This design was run with a modified .lib file in place of the original IHP SG13G2 PDK's. Gate delays, capacitances and power were changed (see the excerpt below), so these are not the results of the original IHP SG13G2. The PDK's .lef, .gds and wire RC files are unchanged.

===== src/rtl/pipe_pkg.sv =====
// Shared widths, EX/MEM field offsets and helpers for pipe_stage_reg.
// Optional skid buffer enabled by defining PIPE_STAGE_SKID_EN.
package pipe_pkg;

    localparam int DEF_DATA_W  = 101;
    localparam int DEF_CTRL_W  = 5;
    localparam int STALL_CNT_W = 16;

    // EX/MEM data packing: {ALUout, PC+4, WriteData, WriteAddress}
    localparam int WADDR_W    = 5;
    localparam int WORD_W     = 32;
    localparam int WADDR_LSB  = 0;
    localparam int WDATA_LSB  = WADDR_LSB + WADDR_W;
    localparam int PC4_LSB    = WDATA_LSB + WORD_W;
    localparam int ALUOUT_LSB = PC4_LSB + WORD_W;

    // EX/MEM control packing: {RegWrite, MemRead, MemWrite, MemtoReg[1:0]}
    localparam int CTRL_MEMTOREG_LSB = 0;
    localparam int CTRL_MEMWRITE     = 2;
    localparam int CTRL_MEMREAD      = 3;
    localparam int CTRL_REGWRITE     = 4;

    typedef logic [DEF_DATA_W-1:0] ex_mem_data_t;
    typedef logic [DEF_CTRL_W-1:0] ex_mem_ctrl_t;

    function automatic ex_mem_data_t pack_ex_mem(
        input logic [WORD_W-1:0]  alu_out,
        input logic [WORD_W-1:0]  pc4,
        input logic [WORD_W-1:0]  wdata,
        input logic [WADDR_W-1:0] waddr
    );
        return {alu_out, pc4, wdata, waddr};
    endfunction

endpackage


===== src/rtl/pipe_slot.sv =====
// One pipeline slot: valid flag plus control and data registers.
// Ports: clear (flush to empty/zero), load, drop (empty, data held); ctrl reads BUBBLE_CTRL when empty.
module pipe_slot
    import pipe_pkg::*;
#(
    parameter int                DATA_W      = DEF_DATA_W,
    parameter int                CTRL_W      = DEF_CTRL_W,
    parameter logic [CTRL_W-1:0] BUBBLE_CTRL = '0
) (
    input  logic              clk,
    input  logic              reset,
    input  logic              clear,
    input  logic              load,
    input  logic              drop,
    input  logic [CTRL_W-1:0] ld_ctrl,
    input  logic [DATA_W-1:0] ld_data,
    output logic              valid,
    output logic [CTRL_W-1:0] ctrl,
    output logic [DATA_W-1:0] data
);

    logic [CTRL_W-1:0] ctrl_q;

    always_ff @(posedge clk or posedge reset) begin
        if (reset) begin
            valid  <= 1'b0;
            ctrl_q <= BUBBLE_CTRL;
            data   <= '0;
        end else begin
            priority case (1'b1)
                clear: begin
                    valid  <= 1'b0;
                    ctrl_q <= BUBBLE_CTRL;
                    data   <= '0;
                end
                load: begin
                    valid  <= 1'b1;
                    ctrl_q <= ld_ctrl;
                    data   <= ld_data;
                end
                drop: begin
                    valid <= 1'b0;
                end
                default: begin
                end
            endcase
        end
    end

    assign ctrl = valid ? ctrl_q : BUBBLE_CTRL;

endmodule


===== src/rtl/pipe_stage_reg.sv =====
// Generic pipeline stage register with valid/ready handshake, flush and stall counter.
// Ports: in_* upstream, out_* downstream, flush, stall_cnt. Macro PIPE_STAGE_SKID_EN adds a skid slot.
module pipe_stage_reg
    import pipe_pkg::*;
#(
    parameter int                DATA_W      = DEF_DATA_W,
    parameter int                CTRL_W      = DEF_CTRL_W,
    parameter logic [CTRL_W-1:0] BUBBLE_CTRL = '0
) (
    input  logic                   clk,
    input  logic                   reset,
    input  logic                   flush,
    input  logic                   in_valid,
    output logic                   in_ready,
    input  logic [CTRL_W-1:0]      in_ctrl,
    input  logic [DATA_W-1:0]      in_data,
    output logic                   out_valid,
    input  logic                   out_ready,
    output logic [CTRL_W-1:0]      out_ctrl,
    output logic [DATA_W-1:0]      out_data,
    output logic [STALL_CNT_W-1:0] stall_cnt
);

    logic              acc;
    logic              emit;
    logic              m_valid;
    logic              m_load;
    logic              m_drop;
    logic [CTRL_W-1:0] m_ctrl;
    logic [DATA_W-1:0] m_data;
    logic [CTRL_W-1:0] m_ld_ctrl;
    logic [DATA_W-1:0] m_ld_data;

    assign acc  = in_valid && in_ready;
    assign emit = m_valid && out_ready;

`ifdef PIPE_STAGE_SKID_EN
    logic              s_valid;
    logic              s_load;
    logic              s_drop;
    logic [CTRL_W-1:0] s_ctrl;
    logic [DATA_W-1:0] s_data;

    // in_ready comes straight from the skid flag register, so nothing
    // combinational from out_ready reaches it. Accepts only happen with
    // the skid empty.
    assign in_ready = !s_valid;

    always_comb begin
        m_load    = 1'b0;
        m_drop    = 1'b0;
        s_load    = 1'b0;
        s_drop    = 1'b0;
        m_ld_ctrl = in_ctrl;
        m_ld_data = in_data;
        priority case (1'b1)
            s_valid && emit: begin
                m_load    = 1'b1;
                m_ld_ctrl = s_ctrl;
                m_ld_data = s_data;
                s_drop    = 1'b1;
            end
            acc && (!m_valid || emit): begin
                m_load = 1'b1;
            end
            acc: begin
                s_load = 1'b1;
            end
            emit: begin
                m_drop = 1'b1;
            end
            default: begin
            end
        endcase
    end

    pipe_slot #(
        .DATA_W      (DATA_W),
        .CTRL_W      (CTRL_W),
        .BUBBLE_CTRL (BUBBLE_CTRL)
    ) u_skid (
        .clk     (clk),
        .reset   (reset),
        .clear   (flush),
        .load    (s_load),
        .drop    (s_drop),
        .ld_ctrl (in_ctrl),
        .ld_data (in_data),
        .valid   (s_valid),
        .ctrl    (s_ctrl),
        .data    (s_data)
    );
`else
    assign in_ready  = !m_valid || out_ready;
    assign m_load    = acc;
    assign m_drop    = emit && !acc;
    assign m_ld_ctrl = in_ctrl;
    assign m_ld_data = in_data;
`endif

    pipe_slot #(
        .DATA_W      (DATA_W),
        .CTRL_W      (CTRL_W),
        .BUBBLE_CTRL (BUBBLE_CTRL)
    ) u_main (
        .clk     (clk),
        .reset   (reset),
        .clear   (flush),
        .load    (m_load),
        .drop    (m_drop),
        .ld_ctrl (m_ld_ctrl),
        .ld_data (m_ld_data),
        .valid   (m_valid),
        .ctrl    (m_ctrl),
        .data    (m_data)
    );

    assign out_valid = m_valid;
    assign out_ctrl  = m_ctrl;
    assign out_data  = m_data;

    // Counts the flush cycle too; saturates, cleared only by reset.
    always_ff @(posedge clk or posedge reset) begin
        if (reset) begin
            stall_cnt <= '0;
        end else if (out_valid && !out_ready && (stall_cnt != '1)) begin
            stall_cnt <= stall_cnt + 1'b1;
        end
    end

endmodule


===== config.mk =====
export PLATFORM = ihp-sg13g2
export DESIGN_NAME = pipe_stage_reg
export DESIGN_NICKNAME = d
export VERILOG_FILES = /design/src/rtl/pipe_pkg.sv /design/src/rtl/pipe_slot.sv /design/src/rtl/pipe_stage_reg.sv
export SDC_FILE = /design/constraint.sdc
export NUM_CORES = 1
export LEC_CHECK = 0
export ABC_AREA = 0
export BUFFER_PORTS_ARGS = -buffer_cell sg13g2_buf_2
export CORE_AREA = 18 18 196 128
export DETAILED_ROUTE_END_ITERATION = 16
export DIE_AREA = 0 0 214 146
export HOLD_SLACK_MARGIN = 0.03
export LIB_FILES = /design/modified/sg13g2_stdcell_typ_1p20V_25C.lib
export PLACE_DENSITY = 0.93
export SLEW_MARGIN = 20
export SYNTH_ARGS = -nofsm -noshare
export SYNTH_HDL_FRONTEND = slang
export SYNTH_HIERARCHICAL = 1
export SYNTH_SLANG_ARGS = --single-unit

===== constraint.sdc =====
create_clock -name clk -period 4.6 [get_ports clk]
set_clock_uncertainty 0.1 [all_clocks]
set_input_delay 0.46 -clock clk [delete_from_list [all_inputs] [get_ports clk]]
set_output_delay 0.46 -clock clk [all_outputs]
set_load 0.005 [all_outputs]

===== ihp-sg13g2_excerpts/config.mk =====
# Some lines of ihp-sg13g2/config.mk
# A value set with ?= is a default, which the design's own settings replace.
export DONT_USE_CELLS += \
sg13g2_lgcp_1 \
sg13g2_sighold \
sg13g2_slgcp_1 \
sg13g2_dfrbp_2
export CORE_MARGIN ?= 17.5
export PLACE_DENSITY ?= 0.65
export MIN_ROUTING_LAYER    ?= Metal2
export MAX_ROUTING_LAYER    ?= Metal5

===== ihp-sg13g2_excerpts/tech.lef =====
# Some lines of ihp-sg13g2/lef/sg13g2_tech.lef
LAYER Metal2
  TYPE ROUTING ;
  DIRECTION VERTICAL ;
  PITCH 0.48 ;
  WIDTH 0.20 ;
END Metal2
LAYER Metal3
  TYPE ROUTING ;
  DIRECTION HORIZONTAL ;
  PITCH 0.42 ;
  WIDTH 0.20 ;
END Metal3
LAYER Metal4
  TYPE ROUTING ;
  DIRECTION VERTICAL ;
  PITCH 0.48 ;
  WIDTH 0.20 ;
END Metal4
LAYER Metal5
  TYPE ROUTING ;
  DIRECTION HORIZONTAL ;
  PITCH 0.42 ;
  WIDTH 0.20 ;
END Metal5
# Some lines of ihp-sg13g2/lef/sg13g2_stdcell.lef
SITE CoreSite
  CLASS CORE ;
  SIZE 0.48 BY 3.78 ;
END CoreSite

===== ihp-sg13g2_excerpts/setRC.tcl =====
# Some lines of ihp-sg13g2/setRC.tcl
# Resistance in kohm and capacitance in pF, per um of wire. Final timing uses extracted values instead.
set_layer_rc -layer Metal2 -resistance 2.53519E-03 -capacitance 1.69121E-04
set_layer_rc -layer Metal3 -resistance 1.54329E-03 -capacitance 1.82832E-04
set_layer_rc -layer Metal4 -resistance 6.31424E-04 -capacitance 1.66454E-04
set_layer_rc -layer Metal5 -resistance 6.84051E-04 -capacitance 8.57431E-05
set_wire_rc -signal -resistance 2.07259E-03 -capacitance 1.73072E-04
set_wire_rc -clock -resistance 2.48603E-03 -capacitance 1.44812E-04

===== ihp-sg13g2_excerpts/modified/cells.lib =====
/* Modified .lib (not the original IHP SG13G2 values) */
/* An excerpt, not the whole library; the values are the modified ones that the flow read. Cells:
   for some kinds of gate, the type with the most instances after synthesis of run 1. Some cells of
   the worst setup path after synthesis of run 1 are included. Some of that path's arcs have their
   delay table, with only the index points near the path's slews and loads. Where several tables fit
   an arc's edges, the slowest sets its delay; tables that set no delay on this path are left out.
   Further tables are examples, with their first few index points only. Other cells, attributes and
   tables are omitted. */
/* /design/modified/sg13g2_stdcell_typ_1p20V_25C.lib (modified) */
library (sg13g2_stdcell_typ_1p20V_25C) {
  delay_model : table_lookup;
  capacitive_load_unit (1,pf);
  leakage_power_unit : "1pW";
  time_unit : "1ns";
  voltage_unit : "1V";
  nom_voltage : 1.2;
  power_lut_template (POWER_7x7ds1) {
    variable_1 : input_transition_time;
    variable_2 : total_output_net_capacitance;
  }
  lu_table_template (TIMING_DELAY_7x7ds1) {
    variable_1 : input_net_transition;
    variable_2 : total_output_net_capacitance;
  }
  power_lut_template (passive_POWER_7x1ds1) {
    variable_1 : input_transition_time;
  }
  cell (sg13g2_a21oi_1) {
    area : 9.072;
    cell_leakage_power : 185.453;
    pin (Y) {
      direction : "output";
      function : "!((A1*A2)+B1)";
      timing () {
        related_pin : "A1";
        timing_sense : negative_unate;
        timing_type : combinational;
        cell_rise (TIMING_DELAY_7x7ds1) {
          index_1 ("0.0186, 0.0966, 0.174");
          index_2 ("0.001, 0.0234");
          values ( \
            "0.0576995, 0.219805", \
            "0.0893568, 0.259729", \
            "0.106686, 0.293296" \
          );
        }
      }
      internal_power () {
        related_pin : "B1";
        rise_power (POWER_7x7ds1) {
          index_1 ("0.0186, 0.0966, 0.174");
          index_2 ("0.001, 0.0234, 0.039");
          values ( \
            "0.00194021, 0.00232732, 0.00229161", \
            "0.00188878, 0.00211201, 0.00215356", \
            "0.00202201, 0.00204578, 0.00209726" \
          );
        }
      }
    }
    pin (A1) {
      direction : "input";
      capacitance : 0.00367698;
      rise_capacitance : 0.00364282;
      fall_capacitance : 0.00371114;
    }
    pin (A2) {
      direction : "input";
      capacitance : 0.00372038;
      rise_capacitance : 0.0037769;
      fall_capacitance : 0.00366386;
    }
    pin (B1) {
      direction : "input";
      capacitance : 0.00351151;
      rise_capacitance : 0.00359754;
      fall_capacitance : 0.0034255;
    }
  }
  cell (sg13g2_and2_1) {
    area : 9.072;
    cell_leakage_power : 217.424;
    pin (X) {
      direction : "output";
      function : "(A*B)";
      timing () {
        related_pin : "A";
        timing_sense : positive_unate;
        timing_type : combinational;
        cell_rise (TIMING_DELAY_7x7ds1) {
          index_1 ("0.0186, 0.0966, 0.174");
          index_2 ("0.001, 0.0234");
          values ( \
            "0.0636456, 0.129679", \
            "0.0945477, 0.161515", \
            "0.114827, 0.182587" \
          );
        }
      }
    }
    pin (A) {
      direction : "input";
      capacitance : 0.00211032;
      rise_capacitance : 0.00211183;
      fall_capacitance : 0.00210881;
    }
    pin (B) {
      direction : "input";
      capacitance : 0.00210498;
      rise_capacitance : 0.00214928;
      fall_capacitance : 0.00206067;
    }
  }
  cell (sg13g2_buf_1) {
    area : 7.2576;
    cell_leakage_power : 83.8409;
    pin (X) {
      direction : "output";
      function : "A";
      timing () {
        related_pin : "A";
        timing_sense : positive_unate;
        timing_type : combinational;
        cell_rise (TIMING_DELAY_7x7ds1) {
          index_1 ("0.0186, 0.0966");
          index_2 ("0.001, 0.0234, 0.039");
          values ( \
            "0.0328026, 0.0761079, 0.104868", \
            "0.054763, 0.0984905, 0.127298" \
          );
        }
      }
    }
    pin (A) {
      direction : "input";
      capacitance : 0.0026708;
      rise_capacitance : 0.00270542;
      fall_capacitance : 0.00263618;
    }
  }
  cell (sg13g2_dfrbpq_1) {
    area : 48.9888;
    cell_leakage_power : 740.248;
    pin (Q) {
      direction : "output";
      function : "IQ";
      timing () {
        related_pin : "CLK";
        timing_sense : non_unate;
        timing_type : rising_edge;
        cell_rise (TIMING_DELAY_7x7ds1) {
          index_1 ("0.0186, 0.0966, 0.174");
          index_2 ("0.001, 0.0234");
          values ( \
            "0.14537, 0.206047", \
            "0.180311, 0.241523", \
            "0.204183, 0.265283" \
          );
        }
      }
    }
    pin (CLK) {
      direction : "input";
      capacitance : 0.00238192;
      rise_capacitance : 0.00255364;
      fall_capacitance : 0.00218159;
      internal_power () {
        rise_power (passive_POWER_7x1ds1) {
          index_1 ("0.0186, 0.0966, 0.174");
          values ( \
            "0.00751182, 0.00724914, 0.00726709" \
          );
        }
      }
    }
    pin (D) {
      direction : "input";
      capacitance : 0.00122087;
      rise_capacitance : 0.0012122;
      fall_capacitance : 0.00122956;
    }
    pin (RESET_B) {
      direction : "input";
      capacitance : 0.00437453;
      rise_capacitance : 0.00438307;
      fall_capacitance : 0.00436741;
    }
    ff (IQ,IQN) {
      clear : "RESET_B'";
      clocked_on : "CLK";
      next_state : "D";
    }
  }
  cell (sg13g2_inv_1) {
    area : 5.4432;
    cell_leakage_power : 91.9847;
    pin (Y) {
      direction : "output";
      function : "!(A)";
      timing () {
        related_pin : "A";
        timing_sense : negative_unate;
        timing_type : combinational;
        cell_rise (TIMING_DELAY_7x7ds1) {
          index_1 ("0.0186, 0.0966, 0.174");
          index_2 ("0.001, 0.0234");
          values ( \
            "0.0152179, 0.0628237", \
            "0.0294767, 0.0942605", \
            "0.0365999, 0.119162" \
          );
        }
      }
    }
    pin (A) {
      direction : "input";
      capacitance : 0.0025807;
      rise_capacitance : 0.00262728;
      fall_capacitance : 0.00253414;
    }
  }
  cell (sg13g2_mux2_1) {
    area : 18.144;
    cell_leakage_power : 337.484;
    pin (X) {
      direction : "output";
      function : "(!S*A0)+(S*A1)";
      timing () {
        related_pin : "S";
        timing_sense : negative_unate;
        timing_type : combinational;
        when : "(A0 * !A1)";
        cell_rise (TIMING_DELAY_7x7ds1) {
          index_1 ("0.0186, 0.0966, 0.174");
          index_2 ("0.001, 0.0234, 0.039");
          values ( \
            "0.0959165, 0.153387, 0.189644", \
            "0.123556, 0.181113, 0.217382", \
            "0.140746, 0.198281, 0.234484" \
          );
        }
      }
    }
    pin (A0) {
      direction : "input";
      capacitance : 0.00289177;
      rise_capacitance : 0.00293593;
      fall_capacitance : 0.0028476;
    }
    pin (A1) {
      direction : "input";
      capacitance : 0.00299999;
      rise_capacitance : 0.00304398;
      fall_capacitance : 0.00295601;
    }
    pin (S) {
      direction : "input";
      capacitance : 0.00525232;
      rise_capacitance : 0.00530045;
      fall_capacitance : 0.00520419;
    }
  }
  cell (sg13g2_nand2_1) {
    area : 7.2576;
    cell_leakage_power : 72.3086;
    pin (Y) {
      direction : "output";
      function : "!(A*B)";
      internal_power () {
        related_pin : "B";
        rise_power (POWER_7x7ds1) {
          index_1 ("0.0186, 0.0966, 0.174");
          index_2 ("0.001, 0.0234");
          values ( \
            "0.0012468, 0.0013411", \
            "0.00114929, 0.00125409", \
            "0.00122365, 0.00121467" \
          );
        }
      }
    }
    pin (A) {
      direction : "input";
      capacitance : 0.00268391;
      rise_capacitance : 0.00272271;
      fall_capacitance : 0.00264512;
    }
    pin (B) {
      direction : "input";
      capacitance : 0.00276965;
      rise_capacitance : 0.00287931;
      fall_capacitance : 0.00265999;
    }
  }
  cell (sg13g2_nand2b_2) {
    area : 14.5152;
    pin (Y) {
      direction : "output";
      function : "!(!A_N*B)";
      timing () {
        related_pin : "A_N";
        timing_sense : positive_unate;
        timing_type : combinational;
        cell_fall (TIMING_DELAY_7x7ds1) {
          index_1 ("0.0186, 0.0966");
          index_2 ("0.001, 0.0468");
          values ( \
            "0.0917928, 0.205174", \
            "0.133402, 0.247028" \
          );
        }
      }
    }
    pin (A_N) {
      direction : "input";
      capacitance : 0.0020457;
      rise_capacitance : 0.00207584;
      fall_capacitance : 0.00201557;
    }
    pin (B) {
      direction : "input";
      capacitance : 0.00522256;
      rise_capacitance : 0.00530879;
      fall_capacitance : 0.00513633;
    }
  }
  cell (sg13g2_nand4_1) {
    area : 10.8864;
    pin (Y) {
      direction : "output";
      function : "!(A*B*C*D)";
      timing () {
        related_pin : "D";
        timing_sense : negative_unate;
        timing_type : combinational;
        cell_fall (TIMING_DELAY_7x7ds1) {
          index_1 ("0.0966, 0.174");
          index_2 ("0.001, 0.0234, 0.039");
          values ( \
            "0.118585, 0.316084, 0.450056", \
            "0.137885, 0.341645, 0.476204" \
          );
        }
      }
    }
    pin (A) {
      direction : "input";
      capacitance : 0.00267006;
      rise_capacitance : 0.0026993;
      fall_capacitance : 0.00264081;
    }
    pin (B) {
      direction : "input";
      capacitance : 0.00279962;
      rise_capacitance : 0.00288949;
      fall_capacitance : 0.00270973;
    }
    pin (C) {
      direction : "input";
      capacitance : 0.00281704;
      rise_capacitance : 0.00291873;
      fall_capacitance : 0.00271534;
    }
    pin (D) {
      direction : "input";
      capacitance : 0.00278939;
      rise_capacitance : 0.00290278;
      fall_capacitance : 0.002676;
    }
  }
  cell (sg13g2_nor2_1) {
    area : 7.2576;
    cell_leakage_power : 81.265;
    pin (Y) {
      direction : "output";
      function : "!(A+B)";
    }
    pin (A) {
      direction : "input";
      capacitance : 0.00273661;
      rise_capacitance : 0.00271096;
      fall_capacitance : 0.00276226;
    }
    pin (B) {
      direction : "input";
      capacitance : 0.00262715;
      rise_capacitance : 0.00269349;
      fall_capacitance : 0.00256081;
    }
  }
  cell (sg13g2_nor3_2) {
    area : 16.3296;
    pin (Y) {
      direction : "output";
      function : "!(A+B+C)";
      timing () {
        related_pin : "C";
        timing_sense : negative_unate;
        timing_type : combinational;
        cell_rise (TIMING_DELAY_7x7ds1) {
          index_1 ("0.0186, 0.0966");
          index_2 ("0.001, 0.0468");
          values ( \
            "0.0351864, 0.19268", \
            "0.0528408, 0.214958" \
          );
        }
      }
    }
    pin (A) {
      direction : "input";
      capacitance : 0.00518372;
      rise_capacitance : 0.00512452;
      fall_capacitance : 0.00524292;
    }
    pin (B) {
      direction : "input";
      capacitance : 0.00517662;
      rise_capacitance : 0.00517513;
      fall_capacitance : 0.0051781;
    }
    pin (C) {
      direction : "input";
      capacitance : 0.00501466;
      rise_capacitance : 0.00516884;
      fall_capacitance : 0.00486049;
    }
  }
  cell (sg13g2_o21ai_1) {
    area : 9.072;
    cell_leakage_power : 110.177;
    pin (Y) {
      direction : "output";
      function : "!((A1+A2)*B1)";
      timing () {
        related_pin : "A1";
        timing_sense : negative_unate;
        timing_type : combinational;
        cell_rise (TIMING_DELAY_7x7ds1) {
          index_1 ("0.0186, 0.0966");
          index_2 ("0.001, 0.0234");
          values ( \
            "0.0614942, 0.205737", \
            "0.0877204, 0.235549" \
          );
        }
      }
    }
    pin (A1) {
      direction : "input";
      capacitance : 0.00387728;
      rise_capacitance : 0.00398381;
      fall_capacitance : 0.00377076;
    }
    pin (A2) {
      direction : "input";
      capacitance : 0.00384169;
      rise_capacitance : 0.00405667;
      fall_capacitance : 0.00362671;
    }
    pin (B1) {
      direction : "input";
      capacitance : 0.00369107;
      rise_capacitance : 0.00379456;
      fall_capacitance : 0.00358759;
    }
  }
  cell (sg13g2_or3_1) {
    area : 12.7008;
    cell_leakage_power : 96.3192;
    pin (X) {
      direction : "output";
      function : "(A+B+C)";
      timing () {
        related_pin : "A";
        timing_sense : positive_unate;
        timing_type : combinational;
        cell_rise (TIMING_DELAY_7x7ds1) {
          index_1 ("0.0186, 0.0966");
          index_2 ("0.001, 0.0234");
          values ( \
            "0.0451895, 0.0925379", \
            "0.0738094, 0.121434" \
          );
        }
      }
    }
    pin (A) {
      direction : "input";
      capacitance : 0.00249046;
      rise_capacitance : 0.00250062;
      fall_capacitance : 0.00248031;
    }
    pin (B) {
      direction : "input";
      capacitance : 0.00242652;
      rise_capacitance : 0.0024618;
      fall_capacitance : 0.00239124;
    }
    pin (C) {
      direction : "input";
      capacitance : 0.00230696;
      rise_capacitance : 0.00239941;
      fall_capacitance : 0.00221451;
    }
  }
  cell (sg13g2_xnor2_1) {
    area : 14.5152;
    cell_leakage_power : 161.657;
    pin (Y) {
      direction : "output";
      function : "!(A^B)";
      timing () {
        related_pin : "A";
        timing_sense : non_unate;
        timing_type : combinational;
        cell_rise (TIMING_DELAY_7x7ds1) {
          index_1 ("0.0186, 0.0966");
          index_2 ("0.001, 0.0234, 0.039");
          values ( \
            "0.0641874, 0.21997, 0.326089", \
            "0.0966866, 0.257928, 0.364477" \
          );
        }
      }
    }
    pin (A) {
      direction : "input";
      capacitance : 0.00685858;
      rise_capacitance : 0.00689908;
      fall_capacitance : 0.00681809;
    }
    pin (B) {
      direction : "input";
      capacitance : 0.00620774;
      rise_capacitance : 0.00623372;
      fall_capacitance : 0.00618175;
    }
  }
}

The following results are with the modified .lib, not the original.
The excerpt's cells in the synthesized netlist of run 1
Instances and area: dfrbpq_1 (count 123, total area 6025.6 µm²); a21oi_1 (count 111, total area 1007.0 µm²); nand2_1 (count 111, total area 805.6 µm²); buf_1 (count 12, total area 87.1 µm²); inv_1 (count 10, total area 54.4 µm²); nand4_1 (count 9, total area 98.0 µm²); and2_1 (count 9, total area 81.6 µm²); nor2_1 (count 6, total area 43.5 µm²); mux2_1 (count 4, total area 72.6 µm²); xnor2_1 (count 4, total area 58.1 µm²); o21ai_1 (count 4, total area 36.3 µm²); nor3_2 (count 1, total area 16.3 µm²); nand2b_2 (count 1, total area 14.5 µm²); or3_1 (count 1, total area 12.7 µm²); other types (12) (count 143, total area 1689.2 µm²); all cells (count 549, total area 10102.6 µm²).

Worst setup path after synthesis of run 1, arc by arc
Ideal clock, no wire load.

Path kind: input-to-reg. Input arrival: 0.4600 ns.

Arcs: nand2b_2 (pins A_N -> Y, edges fall -> fall, input slew 0.0000 ns, load capacitance 0.0156 pF, cell delay 0.1180 ns); nor3_2 (pins C -> Y, edges fall -> rise, input slew 0.0805 ns, load capacitance 0.0289 pF, cell delay 0.1474 ns); nand4_1 (pins D -> Y, edges rise -> fall, input slew 0.1651 ns, load capacitance 0.0088 pF, cell delay 0.2066 ns); mux2_1 (pins S -> X, edges fall -> rise, input slew 0.1573 ns, load capacitance 0.0012 pF, cell delay 0.1376 ns).

Arrival time: 1.0696 ns. Data required time: 4.3915 ns. Setup slack: 3.3219 ns.

The following results are with the modified .lib, not the original.
==> results of run 1 <==
power breakdown:
group,switching (W),internal (W)
logic,0.000119,0.0000812
registers,0.0000389,0.00105
clock network,0.000412,0.000649
total,0.000570,0.00178
metal layers:
layer	share of wire, %	vias up	wire length [um]	GRT usage (%)
Metal3	50	137	12900	19.5
Metal1	-	2539	-	-
Metal4	2.7	3	704	0.0705
Metal2	47	2343	12000	23.5
Metal5	0.10	-	26	0
final cells by class:
class,instances,area (um2)
repair buffers,308,2660
clock buffers,49,1500
clock inverters,5,27.2
inverters,10,54.4
flip-flops and latches,123,6030
fillers,826,5180
multi-input cells,380,3350
sequential cells by signal, indices dropped and copies added, names as in the netlist:
register / flops
stall_cnt: 16
u_main/data: 101
u_main/valid: 1
u_main/ctrl_q: 5
worst max-delay path: stages:
cell and delay (ns):
sg13g2_buf_2 0.04, sg13g2_nand2b_2 0.10, sg13g2_and2_1 0.17, sg13g2_buf_1 0.12, sg13g2_buf_1 0.10, sg13g2_buf_1 0.10, sg13g2_buf_1 0.09, sg13g2_buf_1 0.10
sg13g2_buf_1 0.10, sg13g2_buf_1 0.11, sg13g2_nand2b_1 0.13, sg13g2_a21oi_1 0.10
cells by family after synthesis:
logic type,after synthesis,synth area share [%]
and+or+nand+nor,255,21.2
DFF,123,59.6
AOI/OAI and AO/OA,115,10.3
buffers and inverters,46,7.20
xor gates and xnor gates,6,0.862
muxes,4,0.718
path summary, 6_finish.rpt:
path / end / slack (ns) / depth (start not counted)
max in group asynchronous: u_main/data[19]$_DFFE_PP0P_ / 3.48 / 6
worst min-delay path: stall_cnt[0]$_DFFE_PP0P_ / 0.20 / 2
worst max register to register: u_main/data[28]$_DFFE_PP0P_ / 2.97 / 11
worst min register to register: stall_cnt[0]$_DFFE_PP0P_ / 0.20 / 2
worst max-delay path: u_main/data[28]$_DFFE_PP0P_ / 2.89 / 12
min in group asynchronous: u_main/ctrl_q[4]$_DFFE_PP0P_ / 0.32 / 2
stage by stage:
stage	utilization, %	area (um2)	total power, W
finish	72.5	13600	0.00235
global placement	64.3	12100	0.00128
floorplan	-	10100	0.00120
detailed placement	64.3	12100	0.00129
CTS	72.5	13600	0.00236
global route	72.5	13600	0.00244
synth_stat cells, drive strengths merged:
| cell | instances |
|---|---|
| dfrbpq | 123 |
| a21oi | 111 |
| nand2 | 111 |
| nand2b | 108 |
| buf | 36 |
| inv | 10 |
| and2 | 9 |
| nand4 | 9 |
| nor2 | 6 |
| mux2 | 4 |
| o21ai | 4 |
| xnor2 | 4 |
| nor3 | 3 |
| and3 | 2 |
| nand3 | 2 |
| nor2b | 2 |
| xor2 | 2 |
| nand3b | 1 |
| nor4 | 1 |
| or3 | 1 |
==> summary.md, run 1 <==
The run gives 0.605 as the global placer's final weighted congestion. For this run, design rule violations remaining after detail routing come to 0. The floorplan has 28 rows.

Number of global-route vias before repair: 5292. The initial antenna violation count is 0, and the post-synthesis instance area is 10100 um2. At the pin with the least slew margin, the transition time is 0.301 ns. Of all cell types, the one taking the most synthesized area is sg13g2_dfrbpq_1.

The standby leakage power is 517 nW. For the count of cells resized by post-cts repair, the log shows 0. The number of max-fanout violations in the final report is 1. For this run, the post-layout net count is 983.

The final hold violation count was 0; the portion of the clock cycle consumed by the worst path in the final layout was 37.1%. The library cells used most frequently in the layout, excluding fill and tap cells, are 234 x sg13g2_buf_2, 123 x sg13g2_dfrbpq_1, 111 x sg13g2_nand2_1, 111 x sg13g2_a21oi_1, 107 x sg13g2_nand2b_1. After clock tree synthesis, the setup repair step added 0 buffers.

Static timing analysis puts the maximum clock frequency at 0.586 GHz. The run gives 37.9 mm as the global-route wire length before repair. In this run, placement finished with an instance count of 821.

Input and output buffers added on the ports amount to 234. The sink count of the clock tree was 123; the antenna violation net count after detailed routing was 0. The clock passes through at most 3 buffers. Setup violations remaining at the end of the flow were counted as 0. The clock tree synthesis step divided the H-tree into 5 levels. TritonCTS built the clock tree. The share of layout cells above drive strength 1 came out at 32.6%. The checks that failed: fanout limit.

For this design the ratio of total power to cell area is 173 nW/um2. The violation count after the first detailed-routing iteration is 376. The synthesized area per cell was 18.4 um2. The number of nets handed over by synthesis was 660. The path class of the tightest hold or removal check is flop to flop. Summed over its instances, the top area cell type makes up 59.6% of the synthesized netlist area.

After legalization and detailed placement, the total HPWL measured 19.8 mm. The sequential fraction of the synthesis area was 59.6%; the average vias per placed instance was 5.74. The type of the worst setup path was input port to flop. After detailed routing, the average wire length per cell comes to 29.3 um. The CTS buffer count is 49.

In this run the critical register-to-register path is launched from u_main/valid$_DFFE_PP0P_. Final worst slack: 2.89 ns. The die is 214 um wide. After clock tree synthesis, the clock-pin slew on the worst setup and hold paths is 0.01 ns. The library cell used most frequently in the layout, excluding fill and tap cells, is sg13g2_buf_2. Post-synthesis register bit count: 123.

The tools report the startpoint of the tightest hold check path as stall_cnt[0]$_DFFE_PP0P_. Worst relative slew slack: 88.0%. The number of well-tap cells placed was 0; the pin count of the biggest net entering global routing was 17. For this configuration, the core starts out at a cell density of 53.7%. VDD sags by at most 4.03 mV. The remaining global-route overflow was 0. The highest net fanout along the worst path was 8; the worst setup timing slack at the placement stage was 2.73 ns.

The final max-slew violation count was 0; the number of antenna diodes was 0. Max-cap violations in this run came to 0. The final layout contains routed wiring with a total length of 25.6 mm. The die span in y is 146 um, and the relative area change from synthesis to final layout is 34.8%. The tightest hold path in the finished design has a slack of 0.203 ns. The worst setup path startpoint is out_ready. The shortest clock period the worst path allows after layout is 1.71 ns, and the setup TNS is 0 ns. The number of hold buffers added after CTS was 0.

STA classifies the critical path endpoint as a flop. The run finished, with violations left. The number of top-level pins is 235. For the worst-skew pair, the clock arrives at the later sink with an insertion delay of 0.24 ns. For the count of unique library cells instantiated by Yosys, the log shows 26.

The cell chosen for the clock root is sg13g2_buf_8. For the worst setup path, the data arrival time is 1.72 ns. The run gives 5022 as the via count. Across every metal layer, demand over resource in global routing totals 10.7%.

The cell count after synthesis came out at 549. The placeable core region came out at 18800 um2. Sorting the synthesized cells by area gives the leading types as sg13g2_dfrbpq_1 60%, sg13g2_a21oi_1 10%, sg13g2_nand2b_1 9.6%.

The post-layout instance count excluding filler cells is 875, and the data required time of the worst path is 4.62 ns. Number of detailed-route iterations in the first pass: 5. The tools report the type of element launching the critical path as an input port.

The total number of yosys warnings was 4. The tools report the overall die area as 31200 um2. Setup repair after global routing left no endpoint under its margin.
No activity file was read; power rests on OpenSTA's default activity.
==> inputs of run 2 (changes only) <==
CORE_AREA = 18 18 203 133   (was 18 18 196 128)
DIE_AREA = 0 0 221 151   (was 0 0 214 146)
PLACE_DENSITY = 0.87   (was 0.93)
clock period = 1.64 ns   (was 4.6 ns; I/O delays follow)
The following results are with the modified .lib, not the original.
==> summary.md, run 2 (synthesized netlist as in run 1, its figures left out) <==
The initial core utilization is 48.3% (was 53.7%), and the die span in y is 151 um (was 146 um). The antenna violation net count after detailed routing was 0 (unchanged); the share of layout cells above drive strength 1 was 29.6% (was 32.6%). The placeable core region was 20900 um2 (was 18800 um2). The initial antenna violation count is 0 (unchanged).

The via count is 5694 (was 5022). The average vias per placed instance was 5.79 (was 5.74). The number of antenna diodes is 0 (unchanged). The number of failing setup endpoints in the final timing report was 0 (unchanged). Remaining global-route overflow: 0 (unchanged). Regs by FF count: u_main/data: 101 flops, stall_cnt: 16 flops, u_main/ctrl_q: 5 flops (unchanged). The count of nets after finishing came out at 1092 (was 983). The number of top-level pins is 235 (unchanged). The highest net fanout along the worst path was 8 (unchanged); the global-route wire length before repair was 43.8 mm (was 37.9 mm).

The largest voltage drop on the vdd net came out at 4.87 mV (was 4.03 mV). The run gives 0 (unchanged) as the number of well-tap cells placed. The run gives 89.3% (was 88.0%) as the worst relative slew slack. Worst reg2reg path startpoint: u_main/valid$_DFFE_PP0P_ (unchanged). The type of the worst setup path is flop to flop (was input port to flop). The pin count of the biggest net entering global routing is 17 (unchanged).

The tools report the startpoint of the tightest hold check path as in_valid (was stall_cnt[0]$_DFFE_PP0P_). For the sink count of the clock tree, the log shows 123 (unchanged). The smallest clock period supported by the final layout is computed as 1.38 ns. Commonest non-fill, non-tap cell in the layout: sg13g2_buf_2 (unchanged). The transition time at the pin with the least slew margin is 0.269 ns (was 0.301 ns), and the final max-slew violation count is 0 (unchanged).

For the number of instances in the placed design, the log shows 821 (unchanged). The worst min-delay path category is input port to flop (was flop to flop). The number of global-route vias before repair came out at 5846 (was 5292).

The run gives 0.0913 ns (was 0.203 ns) as the final hold slack. The sort of element at the end of the critical path was a flop (unchanged). Setup repair after global routing left no endpoint under its margin. The tools report the cell chosen for the clock root as sg13g2_buf_8 (unchanged). The overall die area came out at 33400 um2 (was 31200 um2). The run gives 0 ns (unchanged) as the setup TNS. The final routed wire length divided by cell count works out to 30.2 um (was 29.3 um). For the filler cell count in the final layout, the log shows 835 (was 826).

The combined global-route utilization of all metal layers was 11.8% (was 10.7%). The register with the most flip-flops is u_main/data (unchanged). For the clock insertion delay at the later pin of the skew report, the log shows 0.24 ns (about the same). The tools report the violation count after the first detailed-routing iteration as 423 (was 376). The arrival time of the worst setup path is 1.41 ns (was 1.72 ns), and the maximum count of clock buffers along a single path is 3 (unchanged).

The number of max-cap violations was 0 (unchanged). The standby leakage power was 574 nW (was 517 nW). TritonCTS built the clock tree. The port buffer count was 234 (unchanged); the relative area change from synthesis to final layout was 52.7% (was 34.8%). The placed wire-length estimate after detailed placement was 19.7 mm (was 19.8 mm); the die extent in x was 221 um (was 214 um). The final hold violation count is 0 (unchanged), and the power density over the cells is 439 nW/um2 (was 173 nW/um2). For the total wire length, the log shows 29.7 mm (was 25.6 mm). The tools report the type of element launching the critical path as a flop (was an input port).

The deepest level of the CTS H-tree is 5 (unchanged), and the post-layout instance count excluding filler cells is 984 (was 875). The clock-pin transition on the worst setup and hold timing paths came out at 0.01 ns (about the same). Number of rows in the core area: 30 (was 28).

The worst setup path startpoint was u_main/valid$_DFFE_PP0P_ (was out_ready). The tools report the post-layout instance area as 15400 um2 (was 13600 um2). The cell area reported after detailed placement was 12100 um2 (about the same).

Violations in the final reports: fanout limit (unchanged). The flip-flop count of the largest register after layout works out to 101 (unchanged). The logs give 1 (unchanged) for the number of max-fanout violations in the final report and 0 (unchanged) for the DRC violations left. The CTS buffer count is 49 (unchanged), and the maximum clock frequency is 0.724 GHz. For the sum of internal, switching and leakage power, the log shows 0.00678 W (was 0.00235 W). The run finished, with violations left.

Number of detailed-route iterations in the first pass: 5 (unchanged). Highest-count cells in the layout ignoring fill and taps: 239 x sg13g2_buf_2, 123 x sg13g2_dfrbpq_1, 111 x sg13g2_nand2_1, 111 x sg13g2_a21oi_1, 109 x sg13g2_dlygate4sd3_1 (was 234 x sg13g2_buf_2, 123 x sg13g2_dfrbpq_1, 111 x sg13g2_nand2_1, 111 x sg13g2_a21oi_1, 107 x sg13g2_nand2b_1). The global placer's final weighted congestion was 0.597 (was 0.605).

The portion of the clock cycle consumed by the worst path in the final layout works out to 84.2%. Data required time of the worst path: 1.67 ns (was 4.62 ns).
run 2: path summary, 6_finish.rpt:
path,slack (ns),cells after the start,to
worst max-delay path,0.26,9,u_main/data[40]$_DFFE_PP0P_
worst min-delay path,0.09,4,u_main/valid$_DFFE_PP0P_
worst max register to register,0.26,9,u_main/data[40]$_DFFE_PP0P_
worst min register to register,0.20,2,u_main/data[96]$_DFFE_PP0P_
max in group asynchronous,0.76,5,u_main/data[16]$_DFFE_PP0P_
min in group asynchronous,0.28,3,stall_cnt[2]$_DFFE_PP0P_
run 2: critical path, stage by stage, from the launching register on:
cell                  delay, ns
sg13g2_dfrbpq_1            0.17
sg13g2_nand2b_2            0.07
sg13g2_and2_1              0.18
sg13g2_buf_8               0.08
sg13g2_buf_2               0.07
sg13g2_buf_1               0.10
sg13g2_buf_1               0.07
sg13g2_nand2_1             0.06
sg13g2_a21oi_1             0.10
sg13g2_dlygate4sd3_1       0.26
run 2: final cells by class:
type | count | area (um2) | area share [%]
Sequential cell | 123 | 6030 | 39.1
Timing Repair Buffer | 417 | 4470 | 28.9
Multi-Input combinational cell | 380 | 3350 | 21.7
Clock buffer | 49 | 1500 | 9.75
Inverter | 10 | 54.4 | 0.353
Clock inverter | 5 | 27.2 | 0.176
run 2: layer usage:
metal / vias up / global-route usage (%) / wire length [um]
Metal1: 2765 / - / -
Metal2: 2727 / 29.3 / 15000
Metal3: 202 / 18.5 / 13300
Metal4: 0 / 0.987 / 1370
Metal5: - / 0 / 0
run 2: per-stage QoR:
| step | util [%] | setup WS, ns |
|---|---|---|
| after floorplan | - | 0.0117 |
| after global placement | 58.0 | 0.436 |
| after detailed placement | 58.0 | 0.388 |
| after CTS | 73.8 | 0.292 |
| after global routing | 73.8 | 0.131 |
| final | 73.8 | 0.259 |
run 2: report_power, final:
part	switching, W	internal (W)
logic	0.000390	0.000318
clock network	0.00118	0.00182
registers	0.000108	0.00295
run 2: repair_timing:
action	CTS	global route
hold buffers	109	0
gates resized for setup	0	0
setup buffers	0	0
hold endpoints to repair	108	0
endpoints found under the setup margin	0	0
==> inputs of run 3 (changes only) <==
clock period = 1.3 ns   (was 1.64 ns; I/O delays follow)
The following results are with the modified .lib, not the original.
==> summary.md, run 3 (synthesized netlist as in run 1, its figures left out) <==
The final worst slack is 0.0739 ns (was 0.259 ns). The logs give 44.5% (was 44.4%) for the clock share of power and 0.127 ns (was 0.388 ns) for the worst setup timing slack at the placement stage. The number of failing setup endpoints in the final timing report came out at 0 (unchanged).

The run gives 0.00215 W (was 0.00168 W) as the net switching power figure. The initial core utilization is 48.3% (unchanged). The highest net fanout along the worst path works out to 6 (was 8). Combinational cell fraction of total power: 10.5% (about the same). For the initial antenna violation count, the log shows 0 (unchanged).

The logs give 17 (unchanged) for the pin count of the biggest net entering global routing and 11.9% (was 11.8%) for the combined global-route utilization of all metal layers. Data required time of the worst path: 1.32 ns (was 1.67 ns). Regs by FF count: u_main/data: 101 flops, stall_cnt: 16 flops, u_main/ctrl_q: 5 flops (unchanged).

The tools report the number of instances in the placed design as 840 (was 821). Design internal power: 0.00643 W (was 0.00509 W). The tools report the type of element launching the critical path as a flop (unchanged).

List of cells traversed by the critical path: nand4_1, buf_1, nor3_2, buf_1, nand4_1, xnor2_1 (was nand2b_2, and2_1, buf_8, buf_2, buf_1, buf_1, nand2_1, a21oi_1, dlygate4sd3_1). The run gives 1.43 mm (was 1.37 mm) as the length of routed Metal4 wiring. The maximum cell stage delay along the critical path was 0.22 ns (was 0.26 ns); the number of well-tap cells placed was 0 (unchanged). Setup repair after global routing left no endpoint under its margin. The logs give 0 (unchanged) for the remaining global-route overflow and 49 (unchanged) for the CTS buffer count. The run gives 0 ns (unchanged) as the setup TNS. For the worst relative slew slack, the log shows 90.5% (was 89.3%). The worst reg2reg path startpoint was stall_cnt[4]$_DFFE_PP0P_ (was u_main/valid$_DFFE_PP0P_).

The maximum count of clock buffers along a single path was 3 (unchanged); the sequential cell area in the final layout was 6030 um2 (unchanged). The type of the worst setup path is flop to flop (unchanged). The number of global-route vias before repair was 5895 (was 5846); the standby leakage power was 562 nW (was 574 nW).

The global placer's final weighted congestion is 0.598 (was 0.597), and the arrival time of the worst setup path is 1.25 ns (was 1.41 ns). The worst min-delay path category was input port to flop (unchanged). Placeable core region: 20900 um2 (unchanged). The flow ran to the end, but the final reports show violations.

Violations in the final reports: fanout limit (unchanged). Number of antenna diodes: 0 (unchanged). Flip-flop count of the largest register after layout: 101 (unchanged).

The tools report the sort of element at the end of the critical path as a flop (unchanged). The run gives 12.1 mV (was 4.87 mV) as the largest voltage drop on the vdd net. For the post-layout instance count excluding filler cells, the log shows 1004 (was 984). For the DRC violations left, the log shows 0 (unchanged). The tools report the number of max-fanout violations in the final report as 1 (unchanged). The portion of the clock cycle consumed by the worst path in the final layout is 94.3% (was 84.2%). The violation count after the first detailed-routing iteration is 422 (was 423). For the via count, the log shows 5792 (was 5694). The final max-slew violation count is 0 (unchanged), and the number of rows in the core area is 30 (unchanged). Number of cell instances on the worst register-to-register path: 6 (was 9). The number of max-cap violations was 0 (unchanged); the die extent in x was 221 um (unchanged). The relative area change from synthesis to final layout is 54.3% (was 52.7%). The shortest clock period the worst path allows after layout works out to 1.23 ns (was 1.38 ns). The clock-pin transition on the worst setup and hold timing paths was 0.01 ns (about the same); the total area of multi-input combinational cells was 3350 um2 (about the same).

The register with the most flip-flops is u_main/data (unchanged). Highest-count cells in the layout ignoring fill and taps: 239 x sg13g2_buf_2, 123 x sg13g2_dfrbpq_1, 111 x sg13g2_a21oi_1 (was 239 x sg13g2_buf_2, 123 x sg13g2_dfrbpq_1, 111 x sg13g2_nand2_1, 111 x sg13g2_a21oi_1, 109 x sg13g2_dlygate4sd3_1). The run gives 0 (unchanged) as the final hold violation count. The run gives 33400 um2 (unchanged) as the overall die area.

For the deepest level of the CTS H-tree, the log shows 5 (unchanged). The placed wire-length estimate after detailed placement is 19.8 mm (was 19.7 mm). The tools report the clock insertion delay at the later pin of the skew report as 0.24 ns (about the same).

For the number of top-level pins, the log shows 235 (unchanged). The destination of the worst register-to-register timing path is stall_cnt[8]$_DFFE_PP0P_ (was u_main/data[40]$_DFFE_PP0P_). The final core utilization was 74.6% (was 73.8%); the wire length on Metal3 was 13.2 mm (was 13.3 mm). The transition time at the pin with the least slew margin was 0.239 ns (was 0.269 ns). The power density over the cells works out to 551 nW/um2 (was 439 nW/um2). The portion of total power attributed to sequential cells was 45.0% (was 45.2%). The commonest non-fill, non-tap cell in the layout was sg13g2_buf_2 (unchanged). The global-route wire length before repair was 44.0 mm (was 43.8 mm). Filler cell count in the final layout: 839 (was 835).

TritonCTS built the clock tree. The average vias per placed instance came out at 5.77 (was 5.79). The total wire length is 29.9 mm (was 29.7 mm), and the count of nets after finishing is 1112 (was 1092). The net switching share of the total power came out at 25.0% (was 24.8%). For the Metal2 routed wirelength after detailed routing, the log shows 15.1 mm (was 15.0 mm).

The worst setup path startpoint was stall_cnt[4]$_DFFE_PP0P_ (was u_main/valid$_DFFE_PP0P_). The share of layout cells above drive strength 1 works out to 29.3% (was 29.6%). The final routed wire length divided by cell count came out at 29.7 um (was 30.2 um). Maximum clock frequency: 0.816 GHz (was 0.724 GHz). The die span in y is 151 um (unchanged). The number of detailed-route iterations in the first pass is 4 (was 5). The antenna violation net count after detailed routing is 0 (unchanged), and the sink count of the clock tree is 123 (unchanged). The port buffer count is 234 (unchanged). The tools report the cell chosen for the clock root as sg13g2_buf_8 (unchanged). The slowest cell on the critical path is sg13g2_nand4_1 (was sg13g2_dlygate4sd3_1). The tools report the capturing instance or port of the critical path as stall_cnt[8]$_DFFE_PP0P_ (was u_main/data[40]$_DFFE_PP0P_). The tools report the slack of the worst reg-to-reg path as 0.07 ns (was 0.26 ns).
-- run 3: timing repair --
| item | in CTS | in global routing |
|---|---|---|
| setup endpoints to repair | 0 | 1 |
| endpoints found under the hold margin | 112 | 0 |
| gates resized for setup | 0 | 1 |
| setup buffers | 0 | 2 |
| hold buffers | 108 | 0 |
-- run 3: layout make-up --
class	count	share of cell area (%)
Timing Repair Buffer	437	29.6
Inverter	10	0.361
Clock buffer	49	9.65
Sequential cell	123	38.7
Multi-Input combinational cell	380	21.5
Clock inverter	5	0.175
-- run 3: worst max-delay path, delay by kind of cell, from the launching register on --
family	cells	cell delay, ns
and+or+nand+nor	3	0.47
DFF	1	0.20
buffers and inverters	2	0.18
xor gates and xnor gates	1	0.17
-- run 3: how the worst min path moves through the flow --
| stage | startpoint | to | slack [ns] | cells after the start |
|---|---|---|---|---|
| final | in_valid | u_main/valid$_DFFE_PP0P_ | 0.05 | 4 |
| after global routing | in_valid | u_main/valid$_DFFE_PP0P_ | 0.07 | 4 |
| after CTS | in_valid | u_main/valid$_DFFE_PP0P_ | 0.04 | 4 |
| after detailed placement | stall_cnt[0]$_DFFE_PP0P_ | stall_cnt[0]$_DFFE_PP0P_ | 0.19 | 2 |
| after global placement | in_data[16] | u_main/data[16]$_DFFE_PP0P_ | 0.19 | 3 |
| after floorplan | in_data[33] | u_main/data[33]$_DFFE_PP0P_ | 0.14 | 2 |
-- run 3: power groups by stage --
stage	Combinational, W	Sequential, W	Clock, W
after floorplan	0.000387	0.00384	0
after global placement	0.000706	0.00386	0
after detailed placement	0.000724	0.00387	0
after CTS	0.000873	0.00386	0.00381
after global routing	0.000991	0.00388	0.00404
final	0.000899	0.00386	0.00382
-- run 3: layer usage --
layer   vias up  part of all wire (%)  GRT usage (%)
Metal5        -                  0.13              0
Metal4        6                   4.8          0.535
Metal2     2768                    51           29.8
Metal1     2810                     -              -
Metal3      208                    44           18.6
-- run 3: stage by stage --
step / hold slack (ns) / instance area (um2) / power, W
2_1_floorplan: 0.144 / 10100 / 0.00423
3_3_place_gp: 0.193 / 12300 / 0.00457
3_5_place_dp: 0.193 / 12300 / 0.00459
4_1_cts: 0.0423 / 15600 / 0.00854
5_1_grt: 0.0690 / 15600 / 0.00892
6_report: 0.0524 / 15600 / 0.00858
